===== src/rtl/conv_pkg.sv =====
// Shared types and default sizing for the conv window generator slice.
// Latency: n/a (package only).
// Backpressure: n/a (package only).
package conv_pkg;

    localparam int SIZE_DEF      = 3;
    localparam int WIDTH_BIT_DEF = 8;

    typedef logic signed [WIDTH_BIT_DEF-1:0] pixel_t;

    // FILL: fewer than SIZE-1 full lines buffered; RUN: windows may be emitted.
    typedef enum logic {
        FILL = 1'b0,
        RUN  = 1'b1
    } state_t;

endpackage : conv_pkg


===== src/rtl/conv_line_buffer.sv =====
// One image line of pixel storage; read-before-write at a single shared address.
// Latency: read is combinational from the current contents; write lands on the clock edge.
// Backpressure: none; the caller gates writes with we.
//
// Ports: clock; we (write enable); addr (column); wdata (pixel written at addr);
//        rdata (value stored at addr before this cycle's write).
// Contents are not reset: the owner never trusts them until a full line is written.
module conv_line_buffer #(
    parameter int DEPTH = 32,
    parameter int WIDTH = 8,
    parameter int AW    = (DEPTH > 1) ? $clog2(DEPTH) : 1
) (
    input  logic             clock,
    input  logic             we,
    input  logic [AW-1:0]    addr,
    input  logic [WIDTH-1:0] wdata,
    output logic [WIDTH-1:0] rdata
);

    logic [WIDTH-1:0] mem_q [DEPTH];

    assign rdata = mem_q[addr];

    always_ff @(posedge clock) begin
        if (we) begin
            mem_q[addr] <= wdata;
        end
    end

endmodule : conv_line_buffer


===== src/rtl/conv_window_gen.sv =====
// Streams raster pixels in and emits a registered SIZE x SIZE valid-mode sliding window.
// Latency: 1 cycle from pixel accept to window; one window per accepted pixel once populated.
// Backpressure: single-entry output, no skid; pix_ready = !win_valid || win_ready.
//
// Ports: clock/reset (sync, active-high); pix_in/pix_valid/pix_ready/pix_last input stream;
//        win_out/win_valid/win_ready window stream, win_out[0][0] oldest line leftmost column,
//        win_out[SIZE-1][SIZE-1] newest pixel; frame_done pulses with the frame's last window.
// Optional: CONV_WINDOW_GEN_LAST_CHECK_EN adds sticky frame_err for misplaced/missing pix_last.
module conv_window_gen
    import conv_pkg::*;
#(
    parameter int SIZE      = SIZE_DEF,
    parameter int WIDTH_BIT = WIDTH_BIT_DEF,
    parameter int IMG_W     = 32,
    parameter int IMG_H     = 32
) (
    input  logic                                          clock,
    input  logic                                          reset,
    input  logic signed [WIDTH_BIT-1:0]                   pix_in,
    input  logic                                          pix_valid,
    output logic                                          pix_ready,
    input  logic                                          pix_last,
    output logic signed [SIZE-1:0][SIZE-1:0][WIDTH_BIT-1:0] win_out,
    output logic                                          win_valid,
    input  logic                                          win_ready,
    output logic                                          frame_done
`ifdef CONV_WINDOW_GEN_LAST_CHECK_EN
    ,
    output logic                                          frame_err
`endif
);

    localparam int CW = (IMG_W > 1) ? $clog2(IMG_W) : 1;
    localparam int RW = (IMG_H > 1) ? $clog2(IMG_H) : 1;

    localparam logic [CW-1:0] COL_LAST = CW'(IMG_W - 1);
    localparam logic [RW-1:0] ROW_LAST = RW'(IMG_H - 1);
    localparam logic [CW-1:0] COL_FULL = CW'(SIZE - 1);
    localparam logic [RW-1:0] ROW_FULL = RW'(SIZE - 1);

    logic [CW-1:0] col_q, col_d;
    logic [RW-1:0] row_q, row_d;
    state_t        state_q, state_d;
    logic signed [SIZE-1:0][SIZE-1:0][WIDTH_BIT-1:0] win_q, win_d;
    logic          win_valid_q, win_valid_d;
    logic          frame_done_q, frame_done_d;

    logic          accept;
    logic          at_final;
    logic [WIDTH_BIT-1:0] lb_rd [SIZE-1];

    assign pix_ready  = !win_valid_q || win_ready;
    assign accept     = pix_valid && pix_ready;
    assign at_final   = (col_q == COL_LAST) && (row_q == ROW_LAST);

    assign win_out    = win_q;
    assign win_valid  = win_valid_q;
    assign frame_done = frame_done_q;

    // Line buffers form a cascade: buffer 0 holds the oldest line, buffer SIZE-2
    // the line just above the current one. Each accept moves the column down one level.
    for (genvar g = 0; g < SIZE - 1; g++) begin : g_lb
        logic [WIDTH_BIT-1:0] lb_wr;
        if (g == SIZE - 2) begin : g_newest
            assign lb_wr = pix_in;
        end else begin : g_older
            assign lb_wr = lb_rd[g+1];
        end
        conv_line_buffer #(
            .DEPTH (IMG_W),
            .WIDTH (WIDTH_BIT),
            .AW    (CW)
        ) u_lb (
            .clock (clock),
            .we    (accept),
            .addr  (col_q),
            .wdata (lb_wr),
            .rdata (lb_rd[g])
        );
    end

    always_comb begin
        col_d        = col_q;
        row_d        = row_q;
        state_d      = state_q;
        win_d        = win_q;
        frame_done_d = 1'b0;

        if (accept) begin
            for (int i = 0; i < SIZE; i++) begin
                for (int j = 0; j < SIZE - 1; j++) begin
                    win_d[i][j] = win_q[i][j+1];
                end
            end
            for (int i = 0; i < SIZE - 1; i++) begin
                win_d[i][SIZE-1] = lb_rd[i];
            end
            win_d[SIZE-1][SIZE-1] = pix_in;

            if (col_q == COL_LAST) begin
                col_d = '0;
                row_d = (row_q == ROW_LAST) ? '0 : row_q + 1'b1;
            end else begin
                col_d = col_q + 1'b1;
            end

            case (state_q)
                FILL:    if (row_q == ROW_FULL && col_q == '0) state_d = RUN;
                RUN:     if (at_final) state_d = FILL;
                default: state_d = FILL;
            endcase

            frame_done_d = at_final;
        end

        // A fresh window wins over a downstream pop in the same cycle. Columns
        // below SIZE-1 would straddle the previous line, so they never qualify.
        if (accept && state_q == RUN && col_q >= COL_FULL) begin
            win_valid_d = 1'b1;
        end else if (win_ready) begin
            win_valid_d = 1'b0;
        end else begin
            win_valid_d = win_valid_q;
        end
    end

    always_ff @(posedge clock) begin
        if (reset) begin
            col_q        <= '0;
            row_q        <= '0;
            state_q      <= FILL;
            win_q        <= '0;
            win_valid_q  <= 1'b0;
            frame_done_q <= 1'b0;
        end else begin
            col_q        <= col_d;
            row_q        <= row_d;
            state_q      <= state_d;
            win_q        <= win_d;
            win_valid_q  <= win_valid_d;
            frame_done_q <= frame_done_d;
        end
    end

`ifdef CONV_WINDOW_GEN_LAST_CHECK_EN
    logic frame_err_q, frame_err_d;

    // pix_last must be set exactly on the final raster position.
    always_comb begin
        frame_err_d = frame_err_q;
        if (accept && (pix_last != at_final)) begin
            frame_err_d = 1'b1;
        end
    end

    always_ff @(posedge clock) begin
        if (reset) begin
            frame_err_q <= 1'b0;
        end else begin
            frame_err_q <= frame_err_d;
        end
    end

    assign frame_err = frame_err_q;
`else
    logic unused_pix_last;
    assign unused_pix_last = pix_last;
`endif

endmodule : conv_window_gen


===== config.mk =====
export PLATFORM = asap7
export DESIGN_NAME = conv_window_gen
export DESIGN_NICKNAME = d
export VERILOG_FILES = /design/src/rtl/conv_pkg.sv /design/src/rtl/conv_line_buffer.sv /design/src/rtl/conv_window_gen.sv
export SDC_FILE = /design/constraint.sdc
export NUM_CORES = 1
export LEC_CHECK = 0
export BUFFER_PORTS_ARGS = -buffer_cell BUFx2_ASAP7_75t_R
export CAP_MARGIN = 20
export CORE_MARGIN = 1
export CORE_UTILIZATION = 30
export CORNER = BC
export CTS_BUF_LIST = BUFx4_ASAP7_75t_R
export CTS_CLUSTER_DIAMETER = 8
export DETAILED_ROUTE_END_ITERATION = 10
export PLACE_DENSITY = 0.55
export SYNTH_ARGS = -nofsm -noshare
export SYNTH_HDL_FRONTEND = slang
export SYNTH_HIERARCHICAL = 1
export SYNTH_MINIMUM_KEEP_SIZE = 0
export SYNTH_SLANG_ARGS = --single-unit

===== constraint.sdc =====
# times in ps, capacitances in fF
create_clock -name clock -period 530 [get_ports clock]
set_input_delay 79.5 -clock clock [delete_from_list [all_inputs] [get_ports clock]]
set_output_delay 79.5 -clock clock [all_outputs]
set_load 0.5 [all_outputs]

=== Yosys cells after proc, flatten, opt, wreduce, memory -nomap -nowiden ===
Memories as Yosys holds them, arrays and structs flattened. A register that Yosys moved wholly into a read port is not among the register bits.
Cells that the tools add are included.

* Register bits after elaboration: 77
* Latch bits: 0
* Bits in writable memories: 512
* Bits in read-only memories: 0
* Input bits: 13
* Memories: 2

{| class="wikitable"
|+ Memory list
! name !! words !! width !! rd ports !! clocked after memory_dff !! wr ports !! line !! RTL
|-
| g_lb[0].u_lb.mem_q || 32 || 8 || 1 || 1 || 1 || conv_line_buffer.sv:20 || <nowiki>logic [WIDTH-1:0] mem_q [DEPTH];</nowiki>
|-
| g_lb[1].u_lb.mem_q || 32 || 8 || 1 || 1 || 1 || conv_line_buffer.sv:20 ||
|}

* Add/sub/neg operators: 2
* Multiply operators: 0
* Divide/modulo/power cells: 0
* Order comparisons: 1
* Eq/ne operators: 3
* Shift operators: 0
* Mux-type cells: 11
* Bitwise operators: 2
* Reductions and logical operators: 11

{| class="wikitable"
|+ Operators with widths
! cell !! number
|-
| $mux 5 || 4
|-
| $add 5x1->5 const B || 2
|-
| $eq 5x5->1 const B || 2
|-
| $mux 1 || 6
|-
| $eq 5x2->1 const B || 1
|-
| $ge 5x2->1 const B || 1
|-
| $logic_and 1x1->1 || 5
|-
| $logic_not 5->1 || 1
|-
| $not 1->1 || 2
|-
| $pmux 1 s2 || 1
|-
| $reduce_and 2->1 || 1
|-
| $reduce_bool 2->1 || 1
|-
| $reduce_or 2->1 || 1
|-
| $logic_not 1->1 || 1
|-
| $logic_or 1x1->1 || 1
|}

=== Longest topological paths before layout ===
Gate-level depths: netlist of run 1.

* Word-level depth: 6
* Gate-level depth with buffers: 10
* Gate-level depth less buffers: 8

=== Modules after synthesis ===
Netlist of run 1, hierarchy kept.

{| class="wikitable"
|+ Modules (own cells, without submodules)
! module !! times used !! cells an instance !! area an instance (um^2)
|-
| conv_line_buffer || 2 || 1382 || 174.406
|-
| conv_window_gen || 1 || 382 || 49.310
|}

=== Worst setup path before layout of run 1 ===
OpenSTA, ideal clock, no wires.

* Path type: input to register
* From: input port pix_valid
* To: memory g_lb[0].u_lb.mem_q[5][5]
* Arrival: 290.9 ps
* Data required time: 514.9 ps
* Setup slack: 224.0 ps
* Stages on the path: 10
* Path buffers: 3
* Cells stage by stage: OAI21x1 -> INVx1 -> BUFx2 -> INVx1 -> OR3x2 -> OR4x1 -> BUFx3 -> BUFx4f -> NAND2x1 -> OA21x2

* Longest elaborated chain between the ends: 3

{| class="wikitable"
|+ RTL lines
! element !! line !! RTL
|-
| start, declared || conv_window_gen.sv:20 || <nowiki>input logic pix_valid,</nowiki>
|-
| $logic_and 1x1->1 || conv_window_gen.sv:53 || <nowiki>assign accept = pix_valid && pix_ready;</nowiki>
|-
| named net accept || conv_window_gen.sv:48 || <nowiki>logic accept;</nowiki>
|-
| $mux 1 || conv_line_buffer.sv:25 || <nowiki>if (we) begin</nowiki>
|-
| $mux 1 (not written as such) || conv_line_buffer.sv:26 || <nowiki>mem_q[addr] <= wdata;</nowiki>
|-
| end, declared || conv_line_buffer.sv:20 ||
|}

The timed path passes the listed nets, and every way through them passes these cells.

=== Worst setup path in the final report of run 1 ===
* From: register col_q[4]
* To: memory g_lb[0].u_lb.mem_q[0][5]

{| class="wikitable"
|+ RTL lines
! element !! line !! RTL
|-
| start, declared || conv_window_gen.sv:41 || <nowiki>logic [CW-1:0] col_q, col_d;</nowiki>
|-
| start signal, assigned || conv_window_gen.sv:136 || <nowiki>col_q <= col_d;</nowiki>
|}

Straight into the memory's write port.

==> results of run 1 <==
## logic make-up after synthesis
family | after synthesis | share of synthesized area [%]
AND/OR/NAND/NOR | 1074 | 24.1
AO/OA/AOI/OAI | 853 | 22.5
buffers and inverters | 621 | 9.58
flip-flops | 597 | 43.7
XOR/XNOR | 1 | 0.0403
## Yosys cell counts
| cell | instances |
|---|---|
| NAND2x1 | 682 |
| OAI21x1 | 5 |
| OR3x2 | 4 |
| INVx1 | 345 |
| OR2x2 | 33 |
| BUFx6f | 18 |
| BUFx2 | 154 |
| OA21x2 | 368 |
| DFFHQNx1 | 597 |
| NOR2x2 | 2 |
| AND3x1 | 30 |
| BUFx3 | 86 |
| NOR2x1 | 152 |
| OR3x1 | 38 |
| BUFx4f | 10 |
| AOI21x1 | 2 |
| OA211x2 | 328 |
| AND3x2 | 6 |
| AND4x1 | 22 |
| INVx3 | 2 |
| XNOR2x2 | 1 |
| AND2x2 | 9 |
| OR4x1 | 92 |
| INVx2 | 6 |
| OR5x1 | 4 |
| AO21x1 | 150 |
## state kept, by name, indices dropped and copies added (netlist names)
signal,cells
frame_done,1
win_out,72
col_q,5
g_lb.u_lb/mem_q,512
win_valid,1
row_q,5
state_q,1
## area by class of cell
class,count,area [um2]
Fill cell,6032,908
Multi-Input combinational cell,1928,186
Sequential cell,597,174
Inverter,353,15.6
Clock buffer,135,13.8
Tap cell,336,9.80
Timing Repair Buffer,114,8.94
Clock inverter,9,0.554
## layer usage
layer | share of wire [%] | vias up | global-route usage, %
M2 | 45 | 14600 | 16.8
M6 | 0 | 0 | 0
M5 | 2.8 | 0 | 1.46
M4 | 5.6 | 246 | 1.57
M1 | - | 10300 | -
M3 | 47 | 903 | 12.9
M7 | 0 | - | 0
## stage by stage
stage / instance area (um2) / hold WS [ps] / setup WS, ps / total power, mW
final: 409 / 16.8 / 122 / 3.90
after global routing: 409 / 5.02 / 107 / 4.03
after CTS: 409 / 6.10 / 126 / 3.92
after detailed placement: 394 / 41.0 / 125 / 2.75
after global placement: 394 / 40.6 / 127 / 2.75
after floorplan: 398 / 39.0 / 224 / 2.67
## power groups by stage
stage | sequential (mW) | combinational (mW) | clock (mW)
finish | 2.06 | 0.638 | 1.21
global route | 2.06 | 0.673 | 1.29
CTS | 2.06 | 0.642 | 1.23
detailed placement | 2.11 | 0.639 | 0
global placement | 2.11 | 0.637 | 0
floorplan | 2.10 | 0.565 | 0
## layout by cell type (no fill, tap or decap)
| cell | netlist | final |
|---|---|---|
| OR5x1 | 4 | 4 |
| BUFx4 | 0 | 135 |
| OA21x2 | 368 | 368 |
| OA211x2 | 328 | 328 |
| AND2x2 | 9 | 9 |
| AOI21x1 | 2 | 2 |
| OAI21x1 | 5 | 5 |
| AND3x2 | 6 | 6 |
| NOR2x1 | 152 | 152 |
| INVx3 | 2 | 3 |
| INVx2 | 6 | 14 |
| OR3x1 | 38 | 38 |
| AND4x1 | 22 | 22 |
| XNOR2x2 | 1 | 1 |
| OR3x2 | 4 | 4 |
| OR4x1 | 92 | 92 |
| INVx4 | 0 | 1 |
| BUFx2 | 154 | 87 |
| OR2x2 | 33 | 33 |
| NOR2x2 | 2 | 2 |
| NAND2x1 | 682 | 682 |
| BUFx3 | 86 | 23 |
| INVx1 | 345 | 344 |
| BUFx6f | 18 | 4 |
| AO21x1 | 150 | 150 |
| AND3x1 | 30 | 30 |
| DFFHQNx1 | 597 | 597 |
## worst register-to-register path: stages, from the launching register on
cell	delay [ps]
DFFHQNx1	53
INVx1	40
BUFx3	36
NOR2x1	22
AND3x1	32
OA211x2	36
OR4x1	36
OR4x1	71
BUFx3	50
OA21x2	27
## worst min-delay path by stage
stage                   start        end  slack (ps)  depth (start not counted)
detailed placement   row_q[2]   row_q[2]          41                          1
CTS                 win_ready  win_valid           6                          3
finish              win_ready  win_valid          17                          3
floorplan            row_q[2]   row_q[2]          39                          1
global placement     row_q[2]   row_q[2]          41                          1
global route        win_ready  win_valid           5                          3
## what timing repair did
| item | 4_1_cts | 5_1_grt |
|---|---|---|
| endpoints found under the setup margin | 0 | 0 |
| hold endpoints to repair | 1 | 0 |
| hold buffers | 1 | 0 |
==> out/metrics.csv, run 1 <==
stage,metric,value,unit
clocking,cts_max_level,3,
timing,setup_tns,0,ps
logic_synthesis,ys_seq_elements,597,
setup_path,crit_chain,INVx1 -> BUFx3 -> NOR2x1 -> AND3x1 -> OA211x2 -> OR4x1 -> OR4x1 -> BUFx3 -> OA21x2,
route,drt-initial-drc-count,605,
route,wl_m3,3910,um
pwr,clockPowerShare,30.9,%
timing,min_period,408,ps
route,drc_errors,0,
setup_path,path_delay_family,simple AND/OR/NAND/NOR gates,
route,ant_nets,0,
logic_synthesis,synth_top_area_share,43.7,%
timing,finalCritPeriodShare,77.0,%
logic_synthesis,ys_types,26,
route,drt-pass1-iter-count,4,
floorplanning,num_io_pins,88,
floorplanning,coreArea,1320,um2
global_routing,grt_pass1_vias,22400,
pwr,internal-power,2.86,mW
setup_path,rrSetupSlack,122,ps
clocking,cts_tree,built,
logic_synthesis,syn-mean-instance-area,0.127,um2
layout,final_layout_size_suffix_gt1_share,32.5,%
clocking,path_clk_slew,13,ps
floorplanning,die_height,38.4,um
logic_synthesis,synth_nets,3159,
timing,drv_slew,0,
setup_path,crit_slowest_cell,OR4x1,
clocking,clockRootBuffer,BUFx4,
timing,hold_viol,0,
logic_synthesis,yosysSeqAreaShare,43.7,%
clocking,clk_path_buf_depth,3,
placed_design,dp.cells,3327,
timing,worst_slew_pin_slew,204,ps
global_routing,grt_pass1_wl,12500,um
route,num_vias,26000,
setup_path,critPathArrivalTime,487,ps
timing,rsz0062_at_grt,no,
clocking,cts_sinks,597,
floorplanning,initial_core_util,30.2,%
placed_design,hpwl,5140,um
setup_path,cp_max_fo,18,
timing,setup_viol,0,
global_routing,overflow,0,
pwr,leakage,275,nW
global_routing,grt_use_total,6.68,%
pwr,swShare,26.8,%
setup_path,cp.buffers_inverters,3,
route,wirelength,8400,um
timing,clock.fmax,2.45,GHz
route,drt-m2-wl,3780,um
logic_synthesis,synth_largest_area_cell,DFFHQNx1,
run,maxCapViolations,0,
pwr,pwr-share-comb,16.4,%
clocking,postCtsResizedCells,0,
setup_path,critPathKind,flop to flop,
setup_path,critical_path.startpoint,col_q[4],
placed_design,port_buffers,86,
floorplanning,dieArea,1480,um2
setup_path,endpoint,g_lb[0].u_lb/mem_q[0][5],
logic_synthesis,ys_warn_count,34,
setup_path,critical_path.endpoint_type,flop,
global_routing,grt_max_degree,90,
route,m4WireLength,469,um
layout,antenna-diode-count,0,
pwr,p_per_area,9540,nW/um2
timing,worst_clock_skew,5.96,ps
route,vias_per_cell,7.48,
placed_design,globalplace.congestion,0.549,
setup_path,r2r_cells,9,
pwr,vdd_ir_drop_max,0.00246,V
logic_synthesis,syn-instance-count,3146,
logic_synthesis,synth_area_leaders,"DFFHQNx1 (44%), NAND2x1 (15%), OA211x2 (9.6%)",
pwr,seq_power_share,52.7,%
clocking,postCtsSetupBuffers,0,
setup_path,cp.depth,9,
layout,final-instance-count-excl-fill,3472,
setup_path,max_stage_delay,69,ps
route,wl_per_cell,2.42,um
layout,nets,3107,
logic_synthesis,syn_area,398,um2
floorplanning,num_rows,134,
layout,area_growth_syn_to_layout,2.65,%
timing,relSlewSlack,36.2,%
setup_path,crit_path_start_kind,flop,
setup_path,r2r_end,g_lb[0].u_lb/mem_q[0][5],
setup_path,cp_data_required_time,609,ps
clocking,clk_latency,84,ps
clocking,cts_buffers,100,
pwr,p_sw,1.04,mW
layout,utilization,31.0,%
status,outcome,completed,
min_path,min_path_type,primary input to flop,
setup_path,worstReg2RegStart,col_q[4],
floorplanning,die_w,38.4,um
(Power assumes the default switching activity.)
==> run 2: changes to the inputs <==
- ABC_AREA: not set -> 1
- clock period: 530 -> 390 ps (I/O delays scaled with it)
==> out/metrics.csv, run 2 <==
stage,metric,value,unit,change
status,outcome,completed,,
route,drt-initial-drc-count,372,,-39%
clocking,cts_sinks,597,,unchanged
clocking,clockRootBuffer,BUFx4,,
timing,rsz0062_at_grt,no,,
setup_path,critical_path.endpoint_type,flop,,
route,ant_nets,0,,unchanged
timing,relSlewSlack,33.4,%,-2.8 points
timing,clock.fmax,2.89,GHz,+18%
timing,setup_viol,0,,unchanged
global_routing,grt_pass1_wl,14000,um,+11%
logic_synthesis,synth_area_leaders,"DFFHQNx1 (39%), NAND2x1 (12%), NOR2x1 (10%)",,
layout,nets,3805,,+22%
placed_design,dp.cells,4024,,+21%
logic_synthesis,syn-mean-instance-area,0.119,um2,-5.6%
setup_path,crit_slowest_cell,DFFHQNx1,,
logic_synthesis,synth_nets,3781,,+20%
logic_synthesis,synth_common_cells,"NAND2x1 (604), DFFHQNx1 (597), INVx1 (596)",,
placed_design,globalplace.congestion,0.537,,-2.2%
setup_path,cp_max_fo,44,,+26
logic_synthesis,synth_largest_area_cell,DFFHQNx1,,
setup_path,worstReg2RegStart,col_q[0],,
placed_design,hpwl,5770,um,+12%
timing,worst_slew_pin_slew,213,ps,+8.96 ps
global_routing,grt_pass1_vias,25500,,+14%
logic_synthesis,synth_top_area_share,38.7,%,-5.0 points
route,wl_per_cell,2.16,um,-11%
clocking,clk_latency,84,ps,about the same
global_routing,grt_use_total,6.60,%,-0.081 points
pwr,leakage,292,nW,+6.3%
layout,final-instance-count-excl-fill,4202,,+21%
logic_synthesis,async_flop_share,0,%,unchanged
route,num_vias,28300,,+9.0%
floorplanning,dieArea,1660,um2,+12%
global_routing,overflow,0,,unchanged
logic_synthesis,synth_ff_type,DFFHQNx1,,
floorplanning,num_rows,143,,+6.7%
layout,final_cell_mix,"NAND2x1 (604), DFFHQNx1 (597), INVx1 (592)",,
floorplanning,num_io_pins,88,,unchanged
floorplanning,die_height,40.7,um,+6.0%
clocking,path_clk_slew,14,ps,about the same
clocking,postCtsSetupBuffers,0,,unchanged
setup_path,r2r_cells,12,,+3
clocking,clk_path_buf_depth,3,,unchanged
pwr,vdd_ir_drop_max,0.00308,V,+25%
setup_path,critPathKind,flop to flop,,
setup_path,path_delay_family,simple AND/OR/NAND/NOR gates,,
logic_synthesis,ys_warn_count,34,,unchanged
layout,largest_reg_flops,512,,unchanged
timing,min_period,347,ps,-61.5 ps
timing,hold_viol,0,,unchanged
logic_synthesis,syn_area,450,um2,+13%
setup_path,cpMostUsedCell,NAND2x1,,
setup_path,rrSetupSlack,43,ps,-79 ps
layout,utilization,31.1,%,+0.065 points
clocking,cts_max_level,3,,unchanged
layout,area_growth_syn_to_layout,3.19,%,
setup_path,r2r_end,g_lb[0].u_lb/mem_q[23][3],,
min_path,min_path_type,primary input to flop,,
clocking,cts_buffers,102,,+2.0%
setup_path,cp.buffers_inverters,4,,+1
route,drt-pass1-iter-count,4,,unchanged
route,vias_per_cell,6.73,,-10%
layout,final_common_cell,NAND2x1,,
global_routing,grt_max_degree,77,,-14%
floorplanning,coreArea,1490,um2,+13%
run,maxCapViolations,0,,unchanged
layout,regMostFlops,g_lb.u_lb/mem_q,,
layout,final_layout_size_suffix_gt1_share,16.8,%,-16 points
logic_synthesis,yosysSeqAreaShare,38.7,%,-5.0 points
pwr,p_per_area,11000,nW/um2,+15%
min_path,whs_endpoint,win_out[69],,
min_path,min_from,pix_in[5],,
logic_synthesis,ys_seq_elements,597,,unchanged
timing,worst_slack,43.5,ps,-78.5 ps
setup_path,cp_data_required_time,468,ps,-140 ps
floorplanning,initial_core_util,30.1,%,-0.095 points
logic_synthesis,syn-instance-count,3768,,+20%
setup_path,crit_path_start_kind,flop,,
logic_synthesis,ys_types,32,,+23%
clocking,postCtsResizedCells,0,,unchanged
setup_path,max_stage_delay,50,ps,-18 ps
route,wirelength,9070,um,+8.0%
floorplanning,die_w,40.7,um,+6.0%
timing,drv_slew,0,,unchanged
timing,finalCritPeriodShare,88.8,%,+12 points
clocking,cts_tree,built,,
placed_design,port_buffers,86,,unchanged
setup_path,critPathArrivalTime,425,ps,-62 ps
setup_path,crit_chain,INVx3 -> BUFx6f -> NAND2x1 -> AOI21x1 -> OAI21x1 -> NAND2x1 -> NOR2x1 -> NAND2x1 -> INVx1 -> BUFx6f -> NOR2x1 -> AO21x1,,
logic_synthesis,synthMostInstantiatedCell,NAND2x1,,
timing,setup_tns,0,ps,unchanged
min_path,min_path_cells,4,,+1
layout,antenna-diode-count,0,,unchanged
timing,worst_clock_skew,6.14,ps,+0.182 ps
route,drc_errors,0,,unchanged
placed_design,pre_cts_slack,64.8,ps,-60.0 ps
-- run 2: worst max-delay path by stage --
stage | start | endpoint | slack (ps) | cells past startpoint
6_report | col_q[0] | g_lb[0].u_lb/mem_q[23][3] | 43 | 12
5_1_grt | col_q[0] | g_lb[0].u_lb/mem_q[23][3] | 45 | 12
4_1_cts | col_q[0] | g_lb[0].u_lb/mem_q[12][6] | 70 | 7
3_5_place_dp | win_ready | g_lb[1].u_lb/mem_q[9][5] | 65 | 7
3_3_place_gp | win_ready | g_lb[1].u_lb/mem_q[9][5] | 67 | 7
2_1_floorplan | col_q[4] | g_lb[0].u_lb/mem_q[10][5] | 110 | 12
-- run 2: logic make-up after synthesis --
family	share of synthesized area (%)
buf+inv	11.8
xor+xnor	0.107
compound gates	23.7
simple gates	25.6
flops	38.7
-- run 2: tightest hold or removal path: cells and delay by family --
kind / cells / cell delay (ps)
AOI/OAI and AO/OA: 2 / 27
buffers and inverters: 2 / 25
-- run 2: power breakdown --
group,switching [mW],internal (mW)
clock,0.838,0.893
combinational,0.551,0.277
sequential,0.0345,2.51
-- run 2: layer usage --
layer / vias to the layer above / wire length, um / GRT usage (%)
M6: 0 / 0 / 0
M2: 15600 / 4090 / 16.2
M4: 221 / 456 / 1.47
M5: 2 / 218 / 1.28
M3: 793 / 4300 / 13.1
M7: - / 0 / 0
M1: 11600 / - / -
-- run 2: cell type report --
type | count | area, um2
Inverter | 606 | 26.9
Clock inverter | 9 | 0.554
Fill cell | 7243 | 1030
Clock buffer | 147 | 15.0
Timing Repair Buffer | 166 | 14.6
Sequential cell | 597 | 174
Multi-Input combinational cell | 2319 | 223
Tap cell | 358 | 10.4
-- run 2: stage by stage --
| step | total power [mW] | hold slack [ps] | instance area, um2 |
|---|---|---|---|
| floorplan | 3.35 | 35.7 | 450 |
| global placement | 3.45 | 36.7 | 447 |
| global route | 5.27 | 1.14 | 464 |
| finish | 5.11 | 15.1 | 464 |
| CTS | 5.15 | 1.70 | 464 |
| detailed placement | 3.45 | 36.9 | 447 |
-- run 2: repair_timing --
item | CTS | global route
hold buffers | 22 | 0
setup endpoints to repair | 0 | 0
hold endpoints to repair | 23 | 0
==> run 3: changes to the inputs <==
- ABC_AREA: 1 -> 0
- CORE_UTILIZATION: 30 -> 55
- PLACE_DENSITY: 0.55 -> 0.82
==> out/metrics.csv, run 3 (same netlist as run 1, synthesis figures left out) <==
stage,metric,value,unit,change
floorplanning,num_rows,99,,-31%
timing,finalCritPeriodShare,107,%,+19 points
setup_path,critical_path.startpoint,col_q[1],,
floorplanning,coreArea,717,um2,-52%
setup_path,rrSetupSlack,-29,ps,-72 ps
floorplanning,initial_core_util,55.5,%,+25 points
pwr,p_per_area,13000,nW/um2,+18%
layout,area_growth_syn_to_layout,2.42,%,
clocking,postCtsSetupBuffers,0,,unchanged
setup_path,crit_path_start_kind,flop,,
setup_path,critPathArrivalTime,495,ps,+71 ps
timing,setup_viol,7,,+7
status,outcome,"complete, but fails checks",,
placed_design,port_buffers,86,,unchanged
clocking,postCtsResizedCells,0,,unchanged
setup_path,cp_max_fo,121,,+180%
route,num_vias,26400,,-6.8%
route,ant_nets,0,,unchanged
route,wl_per_cell,2.25,um,+4.2%
route,drt-initial-drc-count,675,,+81%
clocking,cts_tree,built,,
pwr,leakage,277,nW,-5.2%
clocking,clockRootBuffer,BUFx4,,
global_routing,grt_max_degree,126,,+64%
clocking,cts_buffers,97,,-4.9%
layout,largest_reg_flops,512,,unchanged
setup_path,cp_data_required_time,467,ps,-2 ps
layout,regMostFlops,g_lb.u_lb/mem_q,,
timing,clock.fmax,2.39,GHz,-17%
global_routing,grt_pass1_vias,23900,,-6.5%
timing,drv_slew,64,,+64
floorplanning,die_height,28.9,um,-29%
status,violations,"slew limit, setup timing",,
clocking,cts_sinks,597,,unchanged
setup_path,r2r_cells,7,,-5
layout,antenna-diode-count,0,,unchanged
timing,worst_slack,-28.9,ps,-72.4 ps
floorplanning,dieArea,835,um2,-50%
min_path,whs_endpoint,state_q,,
clocking,path_clk_slew,14,ps,about the same
pwr,vdd_ir_drop_max,0.00744,V,+140%
timing,hold_viol,0,,unchanged
floorplanning,die_w,28.9,um,-29%
layout,nets,3115,,-18%
route,drc_errors,0,,unchanged
layout,final_layout_size_suffix_gt1_share,32.7,%,+16 points
setup_path,critical_path.endpoint_type,flop,,
clocking,cts_max_level,3,,unchanged
timing,worst_slew_pin_slew,395,ps,+182 ps
min_path,min_path_type,primary input to flop,,
global_routing,grt_pass1_wl,12000,um,-14%
global_routing,overflow,0,,unchanged
placed_design,hpwl,5060,um,-12%
clocking,clk_path_buf_depth,3,,unchanged
timing,rsz0062_at_grt,no,,
timing,worst_clock_skew,6.44,ps,+0.293 ps
timing,min_period,419,ps,+72.4 ps
placed_design,globalplace.congestion,0.578,,+7.7%
layout,final_cell_mix,"NAND2x1 (682), DFFHQNx1 (597), OA21x2 (368)",,
global_routing,grt_use_total,10.8,%,+4.2 points
run,maxCapViolations,0,,unchanged
min_path,min_path_cells,4,,unchanged
route,drt-pass1-iter-count,4,,unchanged
clocking,clk_latency,82,ps,-3 ps
floorplanning,num_io_pins,88,,unchanged
clocking,hold_buffers,3,,-86%
route,wirelength,7630,um,-16%
timing,whs,10.1,ps,-4.97 ps
placed_design,pre_cts_slack,41.7,ps,-23.0 ps
min_path,min_from,reset,,
setup_path,critPathKind,flop to flop,,
timing,relSlewSlack,-23.4,%,-57 points
layout,final_common_cell,NAND2x1,,
setup_path,r2r_end,win_out[17],,
setup_path,worstReg2RegStart,col_q[1],,
route,vias_per_cell,7.76,,+15%
run 3: stage by stage:
stage / setup TNS (ps) / power (mW) / cell area (um2) / instances / util [%]
final: -163 / 5.28 / 408 / 3395 / 56.8
after global routing: 0 / 5.42 / 408 / 3395 / 56.8
after CTS: 0 / 5.29 / 408 / 3395 / 56.8
after detailed placement: 0 / 3.74 / 393 / 3248 / 54.8
after global placement: 0 / 3.73 / 393 / 3248 / 54.8
after floorplan: 0 / 3.62 / 398 / 3146 / -
run 3: final cells by class:
class,count,area (um2)
fill,3433,310
timing repair buffer,125,10.7
clock inverter,11,0.656
inverter,353,15.6
tap,248,7.23
sequential,597,174
multi-input combinational,1928,186
clock buffer,133,13.6
run 3: layer usage:
metal	wire length, um	vias to the layer above	part of all wire, %	global-route usage [%]
M7	0	-	0	0
M6	0	0	0	0
M5	186	0	2.4	2.07
M4	743	236	9.7	2.75
M3	3930	1484	52	23.2
M2	2770	14400	36	24.6
M1	-	10300	-	-
run 3: critical path, stage by stage, from the launching register on:
cell	delay (ps)
DFFHQNx1	52
INVx3	23
BUFx24	29
OA211x2	79
OR4x1	31
OR4x1	30
OR2x2	18
OA211x2	26
run 3: how the worst max path moves through the flow:
stage	endpoint	slack [ps]	cells after the start
2_1_floorplan	g_lb[0].u_lb/mem_q[5][5]	105	10
3_3_place_gp	win_out[40]	44	9
3_5_place_dp	win_out[40]	42	9
4_1_cts	g_lb[0].u_lb/mem_q[26][0]	44	9
5_1_grt	win_out[17]	18	7
6_report	win_out[17]	-29	7
run 3: power breakdown:
group / internal [mW] / switching, mW / total, mW
clock: 0.811 / 0.792 / 1.60
combinational: 0.445 / 0.436 / 0.881
sequential: 2.63 / 0.168 / 2.80
total: 3.89 / 1.40 / 5.28
